File: src/rtl/spi_bus_responder_pkg.sv
// rtl/spi_bus_responder_pkg.sv - register offsets, status bits and shift FSM encoding for spi_bus_responder
package spi_bus_responder_pkg;

    localparam logic [1:0] REG_TX      = 2'd0;
    localparam logic [1:0] REG_RX      = 2'd1;
    localparam logic [1:0] REG_CONTROL = 2'd2;
    localparam logic [1:0] REG_STATUS  = 2'd3;

    localparam int STAT_BUSY     = 0;
    localparam int STAT_RX_VALID = 1;
    localparam int STAT_OVERRUN  = 2;

    localparam logic [1:0] ST_IDLE = 2'd0;
    localparam logic [1:0] ST_LOW  = 2'd1;
    localparam logic [1:0] ST_HIGH = 2'd2;
    localparam logic [1:0] ST_DONE = 2'd3;

    // A mask bit of 1 protects its byte lane.
    function automatic logic lane_en(input logic [3:0] mask, input int lane);
        return !mask[lane];
    endfunction

endpackage

File: src/rtl/spi_bus_responder_if.sv
// rtl/spi_bus_responder_if.sv - CPU memory bus between initiator (master) and responder (slave)
interface spi_bus_responder_if;
    logic [15:0] address;
    logic [31:0] data_in;
    logic [3:0]  write_mask;
    logic        bus_enable;
    logic        write_enable;
    logic [31:0] data_out;

    modport master (
        output address, data_in, write_mask, bus_enable, write_enable,
        input  data_out
    );

    modport slave (
        input  address, data_in, write_mask, bus_enable, write_enable,
        output data_out
    );
endinterface

File: src/rtl/spi_bus_responder_shift_engine.sv
// rtl/spi_bus_responder_shift_engine.sv - mode-0 MSB-first 8-bit SPI shift engine
module spi_shift_engine
    import spi_bus_responder_pkg::*;
(
    input  logic       clk,
    input  logic       reset,
    input  logic       start_i,
    input  logic [7:0] tx_byte_i,
    input  logic [7:0] div_i,
    input  logic       miso_i,
    output logic       spi_clk_o,
    output logic       mosi_o,
    output logic       busy_o,
    output logic       done_o,
    output logic [7:0] rx_byte_o
);

    logic [1:0] state_q,    state_d;
    logic [7:0] cnt_q,      cnt_d;
    logic [7:0] div_q,      div_d;
    logic [2:0] bit_cnt_q,  bit_cnt_d;
    logic [7:0] tx_shift_q, tx_shift_d;
    logic [7:0] rx_shift_q, rx_shift_d;
    logic       sclk_q,     sclk_d;
    logic       mosi_q,     mosi_d;
    logic       busy_q,     busy_d;
    logic       half_done;

    assign half_done = (cnt_q == div_q);

    always_comb begin
        state_d    = state_q;
        cnt_d      = cnt_q;
        div_d      = div_q;
        bit_cnt_d  = bit_cnt_q;
        tx_shift_d = tx_shift_q;
        rx_shift_d = rx_shift_q;
        sclk_d     = sclk_q;
        mosi_d     = mosi_q;
        busy_d     = busy_q;
        case (state_q)
            ST_IDLE: begin
                if (start_i) begin
                    // div is latched here so CONTROL writes mid-transfer wait for the next byte
                    tx_shift_d = tx_byte_i;
                    div_d      = div_i;
                    busy_d     = 1'b1;
                    mosi_d     = tx_byte_i[7];
                    cnt_d      = 8'd0;
                    bit_cnt_d  = 3'd0;
                    state_d    = ST_LOW;
                end
            end
            ST_LOW: begin
                if (half_done) begin
                    cnt_d      = 8'd0;
                    sclk_d     = 1'b1;
                    rx_shift_d = {rx_shift_q[6:0], miso_i};
                    state_d    = ST_HIGH;
                end else begin
                    cnt_d = cnt_q + 8'd1;
                end
            end
            ST_HIGH: begin
                if (half_done) begin
                    cnt_d  = 8'd0;
                    sclk_d = 1'b0;
                    if (bit_cnt_q == 3'd7) begin
                        state_d = ST_DONE;
                    end else begin
                        tx_shift_d = {tx_shift_q[6:0], 1'b0};
                        mosi_d     = tx_shift_q[6];
                        bit_cnt_d  = bit_cnt_q + 3'd1;
                        state_d    = ST_LOW;
                    end
                end else begin
                    cnt_d = cnt_q + 8'd1;
                end
            end
            default: begin
                busy_d  = 1'b0;
                mosi_d  = 1'b0;
                state_d = ST_IDLE;
            end
        endcase
    end

    always_ff @(posedge clk) begin
        if (!reset) begin
            state_q    <= ST_IDLE;
            cnt_q      <= 8'd0;
            div_q      <= 8'd0;
            bit_cnt_q  <= 3'd0;
            tx_shift_q <= 8'd0;
            rx_shift_q <= 8'd0;
            sclk_q     <= 1'b0;
            mosi_q     <= 1'b0;
            busy_q     <= 1'b0;
        end else begin
            state_q    <= state_d;
            cnt_q      <= cnt_d;
            div_q      <= div_d;
            bit_cnt_q  <= bit_cnt_d;
            tx_shift_q <= tx_shift_d;
            rx_shift_q <= rx_shift_d;
            sclk_q     <= sclk_d;
            mosi_q     <= mosi_d;
            busy_q     <= busy_d;
        end
    end

    assign spi_clk_o = sclk_q;
    assign mosi_o    = mosi_q;
    assign busy_o    = busy_q;
    assign done_o    = (state_q == ST_DONE);
    assign rx_byte_o = rx_shift_q;

endmodule

File: src/rtl/spi_bus_responder.sv
// rtl/spi_bus_responder.sv - memory-mapped SPI master: bus decode, registers, read mux
// Optional: SPI_BUS_RESPONDER_IRQ_EN adds irq output and CONTROL[9] irq_en.
module spi_bus_responder
    import spi_bus_responder_pkg::*;
#(
    parameter logic [15:0] BASE_ADDR = 16'h8000,
    parameter logic [7:0]  DIV_RESET = 8'd3
) (
    input  logic                 clk,
    input  logic                 reset,
    spi_bus_responder_if.slave   bus,
    output logic                 spi_clk,
    output logic                 spi_mosi,
    output logic                 spi_cs,
`ifdef SPI_BUS_RESPONDER_IRQ_EN
    output logic                 irq,
`endif
    input  logic                 spi_miso
);

    logic [7:0]  div_q,      div_d;
    logic        cs_q,       cs_d;
    logic        irq_en_q,   irq_en_d;
    logic        overrun_q,  overrun_d;
    logic        rx_valid_q, rx_valid_d;
    logic [7:0]  rx_data_q,  rx_data_d;
    logic [31:0] data_out_q, data_out_d;

    logic       hit, wr, rd, tx_start;
    logic [1:0] offs;
    logic       busy, done;
    logic [7:0] rx_byte;
    wire        unused_bits = ^{bus.data_in[31:9], bus.address[1:0], bus.write_mask[3:2]};

    assign hit      = bus.bus_enable && (bus.address[15:4] == BASE_ADDR[15:4]);
    assign wr       = hit && bus.write_enable;
    assign rd       = hit && !bus.write_enable;
    assign offs     = bus.address[3:2];
    assign tx_start = wr && (offs == REG_TX) && lane_en(bus.write_mask, 0) && !busy;

    spi_shift_engine u_engine (
        .clk       (clk),
        .reset     (reset),
        .start_i   (tx_start),
        .tx_byte_i (bus.data_in[7:0]),
        .div_i     (div_q),
        .miso_i    (spi_miso),
        .spi_clk_o (spi_clk),
        .mosi_o    (spi_mosi),
        .busy_o    (busy),
        .done_o    (done),
        .rx_byte_o (rx_byte)
    );

    always_comb begin
        div_d      = div_q;
        cs_d       = cs_q;
        irq_en_d   = irq_en_q;
        overrun_d  = overrun_q;
        rx_valid_d = rx_valid_q;
        rx_data_d  = rx_data_q;
        data_out_d = data_out_q;

        if (wr) begin
            case (offs)
                REG_TX: begin
                    if (lane_en(bus.write_mask, 0) && busy)
                        overrun_d = 1'b1;
                end
                REG_CONTROL: begin
                    if (lane_en(bus.write_mask, 0))
                        div_d = bus.data_in[7:0];
                    if (lane_en(bus.write_mask, 1)) begin
                        cs_d = bus.data_in[8];
`ifdef SPI_BUS_RESPONDER_IRQ_EN
                        irq_en_d = bus.data_in[9];
`endif
                    end
                end
                REG_STATUS: begin
                    if (lane_en(bus.write_mask, 0) && bus.data_in[STAT_OVERRUN])
                        overrun_d = 1'b0;
                end
                default: ;
            endcase
        end

        if (rd) begin
            case (offs)
                REG_RX: begin
                    data_out_d = {24'b0, rx_data_q};
                    rx_valid_d = 1'b0;
                end
                REG_CONTROL: data_out_d = {22'b0, irq_en_q, cs_q, div_q};
                REG_STATUS:  data_out_d = {29'b0, overrun_q, rx_valid_q, busy};
                default:     data_out_d = 32'b0;
            endcase
        end

        // A completing transfer outranks a concurrent RX read's clear.
        if (done) begin
            rx_data_d  = rx_byte;
            rx_valid_d = 1'b1;
        end
    end

    always_ff @(posedge clk) begin
        if (!reset) begin
            div_q      <= DIV_RESET;
            cs_q       <= 1'b1;
            irq_en_q   <= 1'b0;
            overrun_q  <= 1'b0;
            rx_valid_q <= 1'b0;
            rx_data_q  <= 8'd0;
            data_out_q <= 32'd0;
        end else begin
            div_q      <= div_d;
            cs_q       <= cs_d;
            irq_en_q   <= irq_en_d;
            overrun_q  <= overrun_d;
            rx_valid_q <= rx_valid_d;
            rx_data_q  <= rx_data_d;
            data_out_q <= data_out_d;
        end
    end

`ifdef SPI_BUS_RESPONDER_IRQ_EN
    logic irq_q;
    always_ff @(posedge clk) begin
        if (!reset) irq_q <= 1'b0;
        else        irq_q <= irq_en_q && rx_valid_q;
    end
    assign irq = irq_q;
`endif

    assign spi_cs       = cs_q;
    assign bus.data_out = data_out_q;

endmodule

File: src/flat_wrapper.sv
// flat-port wrapper written by rule: the top's interface ports become plain ports
module spi_bus_responder_flat import spi_bus_responder_pkg::*;
#(
    parameter logic [15:0] BASE_ADDR = 16'h8000,
    parameter logic [7:0]  DIV_RESET = 8'd3
)
  (clk, reset, spi_clk, spi_mosi, spi_cs, spi_miso, bus_address, bus_data_in, bus_write_mask, bus_bus_enable, bus_write_enable, bus_data_out);
  spi_bus_responder_if bus_i ();
  input  logic clk;
  input  logic reset;
  output logic spi_clk;
  output logic spi_mosi;
  output logic spi_cs;
  input  logic spi_miso;
  input wire logic [$bits(bus_i.address)-1:0] bus_address;
  input wire logic [$bits(bus_i.data_in)-1:0] bus_data_in;
  input wire logic [$bits(bus_i.write_mask)-1:0] bus_write_mask;
  input wire logic [$bits(bus_i.bus_enable)-1:0] bus_bus_enable;
  input wire logic [$bits(bus_i.write_enable)-1:0] bus_write_enable;
  output wire logic [$bits(bus_i.data_out)-1:0] bus_data_out;
  assign bus_i.address = bus_address;
  assign bus_i.data_in = bus_data_in;
  assign bus_i.write_mask = bus_write_mask;
  assign bus_i.bus_enable = bus_bus_enable;
  assign bus_i.write_enable = bus_write_enable;
  assign bus_data_out = bus_i.data_out;
  spi_bus_responder #(.BASE_ADDR(BASE_ADDR), .DIV_RESET(DIV_RESET)) u_core (.clk(clk), .reset(reset), .bus(bus_i), .spi_clk(spi_clk), .spi_mosi(spi_mosi), .spi_cs(spi_cs), .spi_miso(spi_miso));
endmodule
File: config.mk
export PLATFORM = asap7
export DESIGN_NAME = spi_bus_responder_flat
export DESIGN_NICKNAME = d
export VERILOG_FILES = /design/src/rtl/spi_bus_responder_pkg.sv /design/src/rtl/spi_bus_responder_if.sv /design/src/rtl/spi_bus_responder_shift_engine.sv /design/src/rtl/spi_bus_responder.sv /design/src/flat_wrapper.sv
export SDC_FILE = /design/constraint.sdc
export NUM_CORES = 1
export LEC_CHECK = 0
export ABC_AREA = 1
export BUFFER_PORTS_ARGS = -buffer_cell BUFx2_ASAP7_75t_R
export CORE_MARGIN = 1.5
export CORE_UTILIZATION = 45
export CORNER = BC
export CTS_BUF_LIST = BUFx8_ASAP7_75t_R
export DETAILED_ROUTE_END_ITERATION = 8
export PLACE_DENSITY = 0.74
export SYNTH_ARGS = -nofsm -noshare
export SYNTH_HDL_FRONTEND = slang
export SYNTH_SLANG_ARGS = --single-unit
File: constraint.sdc
# times in ps, capacitances in fF
create_clock -name clk -period 260 [get_ports clk]
set_input_delay 52 -clock clk [delete_from_list [all_inputs] [get_ports clk]]
set_output_delay 52 -clock clk [all_outputs]
set_load 2 [all_outputs]
# == Yosys cells after proc, flatten, opt, wreduce, memory -nomap -nowiden ==
# Cells that the tools add are included.
# W data, S select, Z words.
# totals
register_bits,90
output_inout_bits,35
word_cells,100
in_bits,57
# op_classes
reduce_logical,32
n_eq_ne,15
bitwise_logic,4
muxes,32
addsub,2
# op_table
cell,count
$pmux W9 S3,1
$mux W7,3
$mux W8,2
$pmux W8 S2,1
$pmux W7 S2,1
$eq A12 B12 Y1 const B,1
$reduce_and A3 Y1,4
$reduce_and A4 Y1,3
$reduce_bool A2 Y1,6
$mux W1,11
$reduce_and A2 Y1,5
$mux W3,3
$add A8 B1 Y8 const B,1
$eq A2 B2 Y1 const B,4
$eq A8 B8 Y1,1
$logic_and A1 B1 Y1,8
$mux W2,4
$ne A2 B2 Y1 const B,4
$pmux W1 S2,3
$pmux W2 S3,1
$pmux W3 S2,1
$eq A2 B1 Y1 const B,2
$logic_not A2 Y1,2
$ne A2 B1 Y1 const B,2
6 further kinds,11

# == Logic depth before layout (Yosys ltp) ==
# Gate-level depths: netlist (run 1).
# depth
word_depth,8
depth_mapped,11
mapped_depth_nobuf,10

# == Cells and area by module ==
# Synthesis (run 1) repeated with hierarchy kept, for this count alone.
# hier_totals
cells_unflattened,477
hier_area_um2,59.749
# modules_own_cells
mod,seq_area_each_um2,cells_each,instances,area_each_um2
spi_shift_engine,11.372,253,1,32.834
spi_bus_responder,8.165,224,1,26.915

# == Worst setup path after synthesis (run 1) ==
# No wires, ideal clock.
# synth_path
path_kind,input -> register
startpoint,in bus_address[10]
endpoint,reg u_core.u_engine.cnt_q[5]
path_buffers,1
stages,8
path_slack_ps,60.0
required_ps,246.1
t_arrival_ps,186.2
setup_time_ps,13.9
path_cell_list,NOR2x1 -> NAND3x1 -> NOR3x2 -> NAND3x2 -> NAND2x2 -> BUFx12f -> AO21x1 -> AOI21x1
# synth_between
elab_chain_cells,8
# synth_lines
item,line,text
from (decl),flat_wrapper.sv:15,input wire logic [$bits(bus_i.address)-1:0] bus_address;
$eq A12 B12 Y1,spi_bus_responder.sv:35,assign hit = bus.bus_enable && (bus.address[15:4] == BASE_ADDR[15:4]);
$logic_and A1 B1 Y1,spi_bus_responder.sv:35,
$logic_and A1 B1 Y1,spi_bus_responder.sv:36,assign wr = hit && bus.write_enable;
$logic_and A1 B1 Y1 (3 in series),spi_bus_responder.sv:39,"assign tx_start = wr && (offs == REG_TX) && lane_en(bus.write_mask, 0) && !busy;"
$ne A2 B1 Y1 (no line),n/a,
$reduce_and A2 Y1 (no line),n/a,
to (signal assigned),spi_bus_responder_shift_engine.sv:101,cnt_q <= cnt_d;
to (decl),spi_bus_responder_shift_engine.sv:19,"logic [7:0] cnt_q, cnt_d;"
# Every way passes these cells.
# A chain may end at the register's enable or synchronous reset.

# == Worst setup path after layout (run 1) ==
# layout_path
startpoint,reg u_core.u_engine.cnt_q[2]
endpoint,reg u_core.u_engine.tx_shift_q[2]
# layout_between
elab_chain_cells,3
# layout_lines
item,line,text
$eq A8 B8 Y1,spi_bus_responder_shift_engine.sv:29,assign half_done = (cnt_q == div_q);
$ne A2 B2 Y1 (no line),n/a,
$reduce_and A4 Y1 (no line),n/a,
to (signal assigned),spi_bus_responder_shift_engine.sv:104,tx_shift_q <= tx_shift_d;
to (decl),spi_bus_responder_shift_engine.sv:22,"logic [7:0] tx_shift_q, tx_shift_d;"
# Every way passes these cells.

==> flow_metrics.py, run 1 <==
metrics = {
    "setup_path": {
        "worstSetupEndpointType": "flop",
        "critPathKind": "reg2reg",
        "timing.rr.start": "u_core.u_engine.cnt_q[2]$_SDFFE_PN0P_",
        "cp-start-kind": "flop",
        "cp_max_fo": 11,
        "cp.arrival_ps": 255,
        "critical_path_required_ps": 289,
        "crit_path_start": "u_core.u_engine.cnt_q[2]$_SDFFE_PN0P_",
    },
    "cts": {
        "cts_buffers": 9,
        "clock_sinks": 67,
        "cts_buffer_depth": 2,
        "clk_latency_ps": 40,
        "clk_pin_slew_ps": 12,
        "cts_setup_buffers": 0,
        "htree_levels": 3,
        "cts-resized-gates": 0,
        "tritoncts": "done",
        "ctsRootBufferMaster": "BUFx8",
        "postCtsHoldBufs": 0,
    },
    "timing": {
        "fin_crit_ps": 227,
        "setup_violations": 0,
        "maxSlewHeadroom_pct": 64.4,
        "fin_hold_ws_ps": 23.4,
        "clock.fmax_mhz": 4410,
        "rsz0062_at_grt": "no",
        "tightest_slew_ps": 114,
        "setup_tns_ps": 0,
        "report.final.slew_viol_count": 0,
        "finalHoldViolCount": 0,
        "finalCritPeriodShare_pct": 87.3,
        "worst_clock_skew_ps": 1.92,
    },
    "routing": {
        "wl_m2_microns": 391,
        "drt_iter0_drc": 67,
        "drc": 0,
        "wl_m4_microns": 87,
        "post_drt_via_cell_ratio": 6.22,
        "wire_per_inst_microns": 1.65,
        "vias": 3712,
        "wl_m3_microns": 474,
        "ant_nets": 0,
        "firstDrtPassIters": 2,
        "wl_microns": 986,
    },
    "die": {
        "start_util_pct": 46.2,
        "dieArea_sq_um": 205,
        "die_x_microns": 14.3,
        "coreArea_sq_um": 125,
        "io_pins": 92,
        "die_h_microns": 14.3,
        "row_count": 41,
    },
    "final_layout": {
        "multi_input_area_sq_um": 31.2,
        "n_fill_cell": 660,
        "ff_latch_area_sq_um": 19.5,
        "nets": 567,
        "layout-drive-gt1-share_pct": 26.2,
        "syn_to_final_growth_pct": 10.4,
        "antenna_cells": 0,
        "finalNonFillerCells": 597,
    },
    "grt": {
        "grt.total_usage_pct": 6.00,
        "overflow": 0,
        "grt_pass1_vias": 3525,
        "grt_pass1_wl_mm": 1.66,
        "grt_max_degree": 25,
    },
    "logic_synthesis": {
        "synthCells": 469,
        "syn_area_per_cell_sq_um": 0.123,
        "synthesis.area_sq_um": 57.7,
        "yosysWarnings": 1,
        "ys_types": 32,
        "yosysSeqAreaShare_pct": 33.9,
        "ys_ff_latch": 67,
    },
    "hold_path": {
        "hp-class": "in2reg",
        "worstHoldStart": "bus_data_in[8]",
    },
    "place": {
        "dpl.hpwl_microns": 771,
        "place.gp.congestion": 0.526,
        "dp_cells": 581,
        "port_buffers": 41,
    },
    "pwr": {
        "p_switching_mw": 0.186,
        "powerDensity_nw_per_um2": 12700,
        "power_mw": 0.808,
        "comb_power_share_pct": 6.5,
        "ir_drop_uv": 4240,
        "p_int_mw": 0.622,
        "clkPwrFrac_pct": 45.4,
        "p_seq_share_pct": 48.2,
        "p_leak_nw": 39.0,
        "power.share.switching_pct": 23.0,
    },
    "run": {
        "drv_cap": 0,
    },
    "run_status": {
        "status": "completed",
    },
}
critical path, stage by stage (launching register included):
cell and delay (ps):
DFFHQNx1 53, XNOR2x1 23, NAND2x1 9, NOR2x1 10, INVx2 8, NOR2x2 15
NOR2x2 12, AOI21x1 52, NAND3x1 15, AOI21x1 12
flip-flops by register name, summed over array words and instances, names as in the netlist:
register                    cells
u_core.bus.data_out             9
u_core.div_q                    8
u_core.rx_data_q                8
u_core.u_engine.cnt_q           8
u_core.u_engine.div_q           8
u_core.u_engine.rx_byte_o       8
u_core.u_engine.tx_shift_q      7
u_core.u_engine.bit_cnt_q       3
u_core.u_engine.state_q         2
u_core.overrun_q                1
u_core.rx_valid_q               1
u_core.spi_cs                   1
u_core.u_engine.busy_o          1
u_core.u_engine.mosi_o          1
u_core.u_engine.spi_clk_o       1
layout by cell type, fill, tap and decap left out, types with 7 or more instances in the layout:
master / count
NOR2x1: 34
OA211x2: 11
BUFx8: 12
BUFx2: 41
OAI21x1: 15
XNOR2x2: 7
AND2x2: 9
DFFHQNx1: 67
NAND2x1: 38
OA21x2: 24
INVx1: 74
TIELOx1: 23
AOI21x1: 45
AO21x1: 43
INVx2: 9
NAND3x1: 21
layer usage:
layer	track usage (%)	part of all wire [%]
M4	3.23	8.8
M2	12.9	40
M5	1.71	3.3
M3	11.5	48
M6	0	0
M7	0	0
synthesized netlist by cell type (all sizes together):
| cell | number | area [sq um] |
|---|---|---|
| INV | 82 | 3.70 |
| DFFHQN | 67 | 19.5 |
| AOI21 | 45 | 5.25 |
| AO21 | 43 | 3.76 |
| NAND2 | 42 | 3.91 |
| BUF | 39 | 3.22 |
| NOR2 | 38 | 3.56 |
| OA21 | 24 | 2.45 |
| NAND3 | 23 | 3.95 |
| OAI21 | 15 | 1.75 |
| OA211 | 11 | 1.28 |
| XNOR2 | 11 | 1.82 |
| AND2 | 9 | 0.787 |
| AO22 | 4 | 0.525 |
| XOR2 | 4 | 0.671 |
| AND3 | 3 | 0.262 |
| NOR3 | 3 | 0.612 |
| OR5 | 2 | 0.233 |
| AND5 | 1 | 0.117 |
| AO221 | 1 | 0.146 |
| OR4 | 1 | 0.102 |
| TIELO | 1 | 0.0437 |
power by group through the flow:
stage	sequential [mW]	clock, mW	combinational [mW]
2_1_floorplan	0.401	0	0.0448
3_3_place_gp	0.401	0	0.0514
3_5_place_dp	0.401	0	0.0518
4_1_cts	0.389	0.368	0.0520
5_1_grt	0.389	0.381	0.0552
6_report	0.389	0.367	0.0522
worst paths after layout:
check / endpoint / slack, ps / cells after the start
setup / recovery: u_core.u_engine.tx_shift_q[2]$_SDFFE_PN0P_ / 33 / 9
hold / removal: u_core.spi_cs$_SDFFE_PN1P_ / 23 / 3
setup reg to reg: u_core.u_engine.tx_shift_q[2]$_SDFFE_PN0P_ / 33 / 9
hold reg to reg: u_core.rx_data_q[7]$_SDFFE_PN0P_ / 37 / 1
final cells by class:
class	instances	share of cell area (%)
Clock inverter	4	0.435
Clock buffer	12	3.30
Tie cell	23	1.58
Sequential cell	67	30.7
Tap cell	82	3.75
Multi-Input combinational cell	280	48.9
Inverter	82	5.81
Timing Repair Buffer	47	5.51
cells by family (layout without fill, tap and decap cells):
group	count (synthesis)	in the layout	share of synthesized area (%)
xor gates and xnor gates	15	15	4.32
buffers and inverters	121	145	12.0
DFF	67	67	33.9
AOI/OAI and AO/OA	143	143	26.3
and+or+nand+nor	122	122	23.5
other	1	23	0.0758
stage by stage:
stage	utilization, %	setup slack [ps]	instance area [sq um]
floorplan	-	60.0	58.7
global placement	49.1	23.7	61.3
detailed placement	49.1	20.8	61.3
CTS	51.0	32.3	63.7
global route	51.0	23.4	63.7
finish	51.0	33.1	63.7
Power figures use the tool's default switching activity.
==> run 2: changes to the inputs <==
--- a/config.mk
+++ b/config.mk
@@ -10,7 +10,7 @@
 export CORE_MARGIN = 1.5
 export CORE_UTILIZATION = 45
 export CORNER = BC
-export CTS_BUF_LIST = BUFx8_ASAP7_75t_R
+export CTS_BUF_LIST = BUFx16f_ASAP7_75t_R
 export DETAILED_ROUTE_END_ITERATION = 8
 export PLACE_DENSITY = 0.74
 export SYNTH_ARGS = -nofsm -noshare
==> constraint.sdc (replaced) <==
# times in ps, capacitances in fF
create_clock -name clk -period 210 [get_ports clk]
set_input_delay 42 -clock clk [delete_from_list [all_inputs] [get_ports clk]]
set_output_delay 42 -clock clk [all_outputs]
set_load 2 [all_outputs]
==> run 2 against run 1 <==
Die area unchanged. Clock skew up 0.74 ps. Hold slack got worse by 6.6 ps. Non-clock buffer count increased by 18. Clock power up 71%. Register-to-register slack got worse by 23 ps. Power rose by 46%. Sequential power grew 25%. Flip-flop and latch count did not move. Count of clock-buffer cells in the layout down 3. Sequential share of layout area is 1.3 points lower.
==> flow_metrics.py, run 2 (synthesis gave the netlist of run 1 again) <==
metrics = {
    "run_status": {
        "status": "completed",
    },
    "cts": {
        "ctsRootBufferMaster": "BUFx16f",
        "cts_buffer_depth": 2,
        "tritoncts": "done",
        "cts-resized-gates": 0,
        "clk_pin_slew_ps": 9,
        "htree_levels": 3,
        "cts_buffers": 9,
        "cts_setup_buffers": 0,
        "clock_sinks": 67,
        "clk_latency_ps": 36,
        "postCtsHoldBufs": 0,
    },
    "final_layout": {
        "n_fill_cell": 627,
        "layout_commonest_cell": "INVx1",
        "antenna_cells": 0,
        "multi_input_area_sq_um": 31.2,
        "nets": 585,
        "layout-drive-gt1-share_pct": 28.5,
        "post-route-util_pct": 53.3,
        "finalNonFillerCells": 615,
        "syn_to_final_growth_pct": 15.5,
        "largest_reg_flops": 9,
        "most-common-layout-cells": "INVx1 (76), DFFHQNx1 (66), AOI21x1 (45), AO21x1 (43), BUFx2 (41)",
        "ff_latch_area_sq_um": 19.6,
    },
    "pwr": {
        "powerDensity_nw_per_um2": 17700,
        "ir_drop_uv": 9460,
        "p_leak_nw": 43.1,
    },
    "setup_path": {
        "cp_max_fo": 11,
        "critPathKind": "reg2reg",
        "path_cells": "XOR2x1 -> NOR2x2 -> NAND3x2 -> NOR2x2 -> NOR2x2 -> INVx1 -> OAI21x1 -> BUFx6f -> OAI21x1 -> AOI21x1",
        "cp.arrival_ps": 222,
        "worstSetupEndpointType": "flop",
        "critical_path_required_ps": 233,
        "cp-start-kind": "flop",
        "critPathMaxStageDelay_ps": 49,
        "cpMostUsedCell": "NOR2x2",
        "cp_slowest_cell": "DFFHQNx2",
    },
    "die": {
        "dieArea_sq_um": 205,
        "io_pins": 92,
        "die_x_microns": 14.3,
        "coreArea_sq_um": 125,
        "row_count": 41,
        "start_util_pct": 46.2,
        "die_h_microns": 14.3,
    },
    "place": {
        "port_buffers": 41,
        "dp_cells": 599,
        "dpl.hpwl_microns": 779,
        "place.gp.congestion": 0.511,
    },
    "hold_path": {
        "hp-class": "in2reg",
    },
    "routing": {
        "wl_microns": 986,
        "firstDrtPassIters": 3,
        "post_drt_via_cell_ratio": 6.09,
        "vias": 3747,
        "wire_per_inst_microns": 1.60,
        "drc": 0,
        "drt_iter0_drc": 73,
        "ant_nets": 0,
    },
    "grt": {
        "grt_pass1_vias": 3709,
        "grt_pass1_wl_mm": 1.68,
        "overflow": 0,
        "grt_max_degree": 34,
        "grt.total_usage_pct": 6.12,
    },
    "timing": {
        "rsz0062_at_grt": "no",
        "maxSlewHeadroom_pct": 78.6,
        "fin_crit_ps": 200,
        "setup_violations": 0,
        "fin_hold_ws_ps": 16.8,
        "finalCritPeriodShare_pct": 95.0,
        "tightest_slew_ps": 68.5,
        "finalHoldViolCount": 0,
        "clock.fmax_mhz": 5010,
        "worst_clock_skew_ps": 2.66,
        "report.final.slew_viol_count": 0,
        "setup_tns_ps": 0,
    },
    "run": {
        "drv_cap": 0,
    },
}
[run 2: final cells by class]
cell class / count / area share (%)
Multi-Input combinational cell: 280 / 46.8
Clock buffer: 9 / 4.33
Clock inverter: 7 / 0.678
Timing Repair Buffer: 65 / 8.16
Inverter: 82 / 5.56
Sequential cell: 67 / 29.4
Tap cell: 82 / 3.59
Tie cell: 23 / 1.51
[run 2: final timing paths]
path / startpoint / endpoint / slack (ps) / cells after the start
max: u_core.u_engine.cnt_q[1]$_SDFFE_PN0P_ / u_core.u_engine.mosi_o$_SDFFE_PN0P_ / 10 / 10
min: bus_data_in[8] / u_core.spi_cs$_SDFFE_PN1P_ / 17 / 3
max reg2reg: u_core.u_engine.cnt_q[1]$_SDFFE_PN0P_ / u_core.u_engine.mosi_o$_SDFFE_PN0P_ / 10 / 10
min reg2reg: u_core.rx_data_q[7]$_SDFFE_PN0P_ / u_core.rx_data_q[7]$_SDFFE_PN0P_ / 37 / 1
[run 2: worst max-delay path: cells and delay by family, from the launching register on]
kind	cells	cell delay (ps)
xor gates and xnor gates	1	23
DFF	1	49
buffers and inverters	2	29
and+or+nand+nor	4	54
AOI/OAI and AO/OA	3	25
[run 2: power breakdown]
part           switching (mW)  internal, mW
clock                   0.227         0.401
sequential         0.00000442         0.485
combinational          0.0423        0.0263
[run 2: metrics by stage]
step / cell area [sq um] / power [mW] / worst slack [ps]
6_report: 66.6 / 1.18 / 10.5
5_1_grt: 66.6 / 1.21 / 3.06
4_1_cts: 66.6 / 1.19 / 9.72
3_5_place_dp: 63.3 / 0.565 / 0.130
3_3_place_gp: 63.3 / 0.565 / 1.30
2_1_floorplan: 58.7 / 0.552 / 13.9
[run 2: layer usage]
layer | GRT usage (%) | vias up | wire (microns)
M2 | 12.9 | 2007 | 397
M5 | 2.54 | 0 | 43
M3 | 11.9 | 132 | 468
M4 | 2.61 | 37 | 76
M1 | - | 1571 | -
M7 | 0 | - | 0
M6 | 0 | 0 | 0
==> run 3: changes to the inputs <==
--- a/config.mk
+++ b/config.mk
@@ -8,11 +8,11 @@
 export ABC_AREA = 1
 export BUFFER_PORTS_ARGS = -buffer_cell BUFx2_ASAP7_75t_R
 export CORE_MARGIN = 1.5
-export CORE_UTILIZATION = 45
+export CORE_UTILIZATION = 30
 export CORNER = BC
 export CTS_BUF_LIST = BUFx16f_ASAP7_75t_R
 export DETAILED_ROUTE_END_ITERATION = 8
-export PLACE_DENSITY = 0.74
+export PLACE_DENSITY = 0.55
 export SYNTH_ARGS = -nofsm -noshare
 export SYNTH_HDL_FRONTEND = slang
 export SYNTH_SLANG_ARGS = --single-unit
==> run 3 against run 2 <==
Utilization fell by 17 points. Non-clock buffer count up 8. Power is 0.78% lower. Hold slack worse by 0.11 ps. Combinational power about the same. Setup slack barely moved. Critical path type unchanged. Largest cell class unchanged.
==> flow_metrics.py, run 3 (synthesis gave the netlist of run 1 again) <==
metrics = {
    "timing": {
        "setup_violations": 0,
        "fin_ws_ps": 10.5,
        "worst_clock_skew_ps": 3.58,
        "tightest_slew_ps": 73.4,
        "clock.fmax_mhz": 5010,
        "report.final.slew_viol_count": 0,
        "finalCritPeriodShare_pct": 95.0,
        "finalHoldViolCount": 0,
        "fin_crit_ps": 200,
        "rsz0062_at_grt": "no",
        "maxSlewHeadroom_pct": 77.1,
    },
    "setup_path": {
        "cp_slowest_cell": "DFFHQNx1",
        "critPathMaxStageDelay_ps": 48,
        "critPathKind": "reg2reg",
        "critical_path_required_ps": 234,
        "path_cells": "XNOR2x1 -> NAND2x1 -> NOR2x1 -> INVx2 -> NOR2x2 -> NOR2x2 -> INVx1 -> OAI21x1 -> BUFx3 -> OAI21x1 -> AOI21x1",
        "cp_max_fo": 4,
        "worst-path-buf-inv": 3,
        "cp.arrival_ps": 224,
        "cp-start-kind": "flop",
        "worstSetupEndpointType": "flop",
        "cpLargestDelayFamily": "flip-flops",
        "rrSetupSlack_ps": 10,
    },
    "cts": {
        "clk_pin_slew_ps": 9,
        "postCtsHoldBufs": 0,
        "cts_buffer_depth": 2,
        "clk_latency_ps": 38,
        "cts_buffers": 9,
        "tritoncts": "done",
        "clock_sinks": 67,
        "htree_levels": 3,
        "ctsRootBufferMaster": "BUFx16f",
    },
    "routing": {
        "wl_mm": 1.10,
        "ant_nets": 0,
        "wire_per_inst_microns": 1.71,
        "drc": 0,
        "firstDrtPassIters": 4,
        "drt_iter0_drc": 56,
        "post_drt_via_cell_ratio": 5.95,
        "vias": 3807,
    },
    "final_layout": {
        "most-common-layout-cells": "INVx1 (76), DFFHQNx1 (67), AOI21x1 (45), AO21x1 (43), BUFx2 (41)",
        "syn_to_final_growth_pct": 17.3,
        "n_fill_cell": 892,
        "layout_commonest_cell": "INVx1",
        "layout-drive-gt1-share_pct": 29.3,
        "largest_reg_flops": 9,
        "nets": 593,
        "finalNonFillerCells": 640,
        "antenna_cells": 0,
    },
    "hold_path": {
        "hp-class": "in2reg",
    },
    "pwr": {
        "ir_drop_uv": 4530,
        "powerDensity_nw_per_um2": 17300,
        "comb_power_share_pct": 5.8,
        "power.share.switching_pct": 22.6,
        "p_switching_mw": 0.265,
        "p_leak_nw": 44.1,
        "p_int_mw": 0.907,
        "clkPwrFrac_pct": 52.8,
        "p_seq_share_pct": 41.4,
        "power_mw": 1.17,
    },
    "place": {
        "place.gp.congestion": 0.522,
        "dp_worst_setup_slack_ps": -5.73,
        "port_buffers": 41,
        "dp_cells": 623,
        "dpl.hpwl_microns": 847,
    },
    "grt": {
        "grt_pass1_vias": 3714,
        "grt_max_degree": 39,
        "overflow": 0,
        "grt.total_usage_pct": 4.92,
        "grt_pass1_wl_mm": 1.80,
    },
    "die": {
        "die_h_microns": 16.9,
        "dieArea_sq_um": 284,
        "row_count": 50,
        "die_x_microns": 16.9,
        "coreArea_sq_um": 187,
        "start_util_pct": 30.9,
        "io_pins": 92,
    },
    "run": {
        "drv_cap": 0,
    },
    "run_status": {
        "status": "completed",
    },
}
run 3: cell type report:
cell class | instances | area (sq um) | area share, %
well taps | 100 | 2.92 | 4.31
multi-input cells | 280 | 31.2 | 46.1
tie cells | 23 | 1.01 | 1.49
flip-flops and latches | 67 | 19.5 | 28.9
clock inverters | 6 | 0.335 | 0.496
inverters | 82 | 3.70 | 5.47
clock buffers | 9 | 2.89 | 4.27
repair buffers | 73 | 6.08 | 8.99
run 3: metrics by stage:
stage          hold slack [ps]  utilization, %  area [sq um]  setup TNS, ps
3_5_place_dp              36.4            34.4          64.2          -57.2
3_3_place_gp              36.5            34.4          64.2          -44.9
6_report                  16.7            36.3          67.7              0
4_1_cts                   15.4            36.1          67.4              0
5_1_grt                   15.9            36.3          67.7              0
2_1_floorplan             35.1               -          58.7              0
run 3: metal layers:
layer	vias to the layer above	wire length, microns	track usage [%]
M5	0	29	1.41
M3	132	521	9.63
M7	-	0	0
M4	46	68	2.00
M1	1586	-	-
M6	0	0	0
M2	2043	478	10.9
run 3: power groups by stage:
stage | registers [mW] | logic (mW) | clock network (mW)
2_1_floorplan | 0.497 | 0.0555 | 0
3_3_place_gp | 0.497 | 0.0680 | 0
3_5_place_dp | 0.497 | 0.0683 | 0
4_1_cts | 0.486 | 0.0685 | 0.626
5_1_grt | 0.485 | 0.0725 | 0.643
6_report | 0.486 | 0.0685 | 0.619
run 3: repair_timing:
action / 4_1_cts / 5_1_grt
gates resized for setup: 0 / 0
hold endpoints to repair: 0 / 0
setup buffers: 0 / 2
setup endpoints to repair: 0 / 11
run 3: tightest hold or removal path: stages:
cell,delay [ps]
BUFx2,10
INVx1,6
OAI21x1,6
run 3: final timing paths:
| kind | cells after the start | to | start |
|---|---|---|---|
| hold / removal | 3 | u_core.spi_cs$_SDFFE_PN1P_ | bus_data_in[8] |
| hold reg to reg | 1 | u_core.rx_data_q[7]$_SDFFE_PN0P_ | u_core.rx_data_q[7]$_SDFFE_PN0P_ |
| setup / recovery | 11 | u_core.u_engine.tx_shift_q[1]$_SDFFE_PN0P_ | u_core.u_engine.cnt_q[6]$_SDFFE_PN0P_ |
| setup reg to reg | 11 | u_core.u_engine.tx_shift_q[1]$_SDFFE_PN0P_ | u_core.u_engine.cnt_q[6]$_SDFFE_PN0P_ |
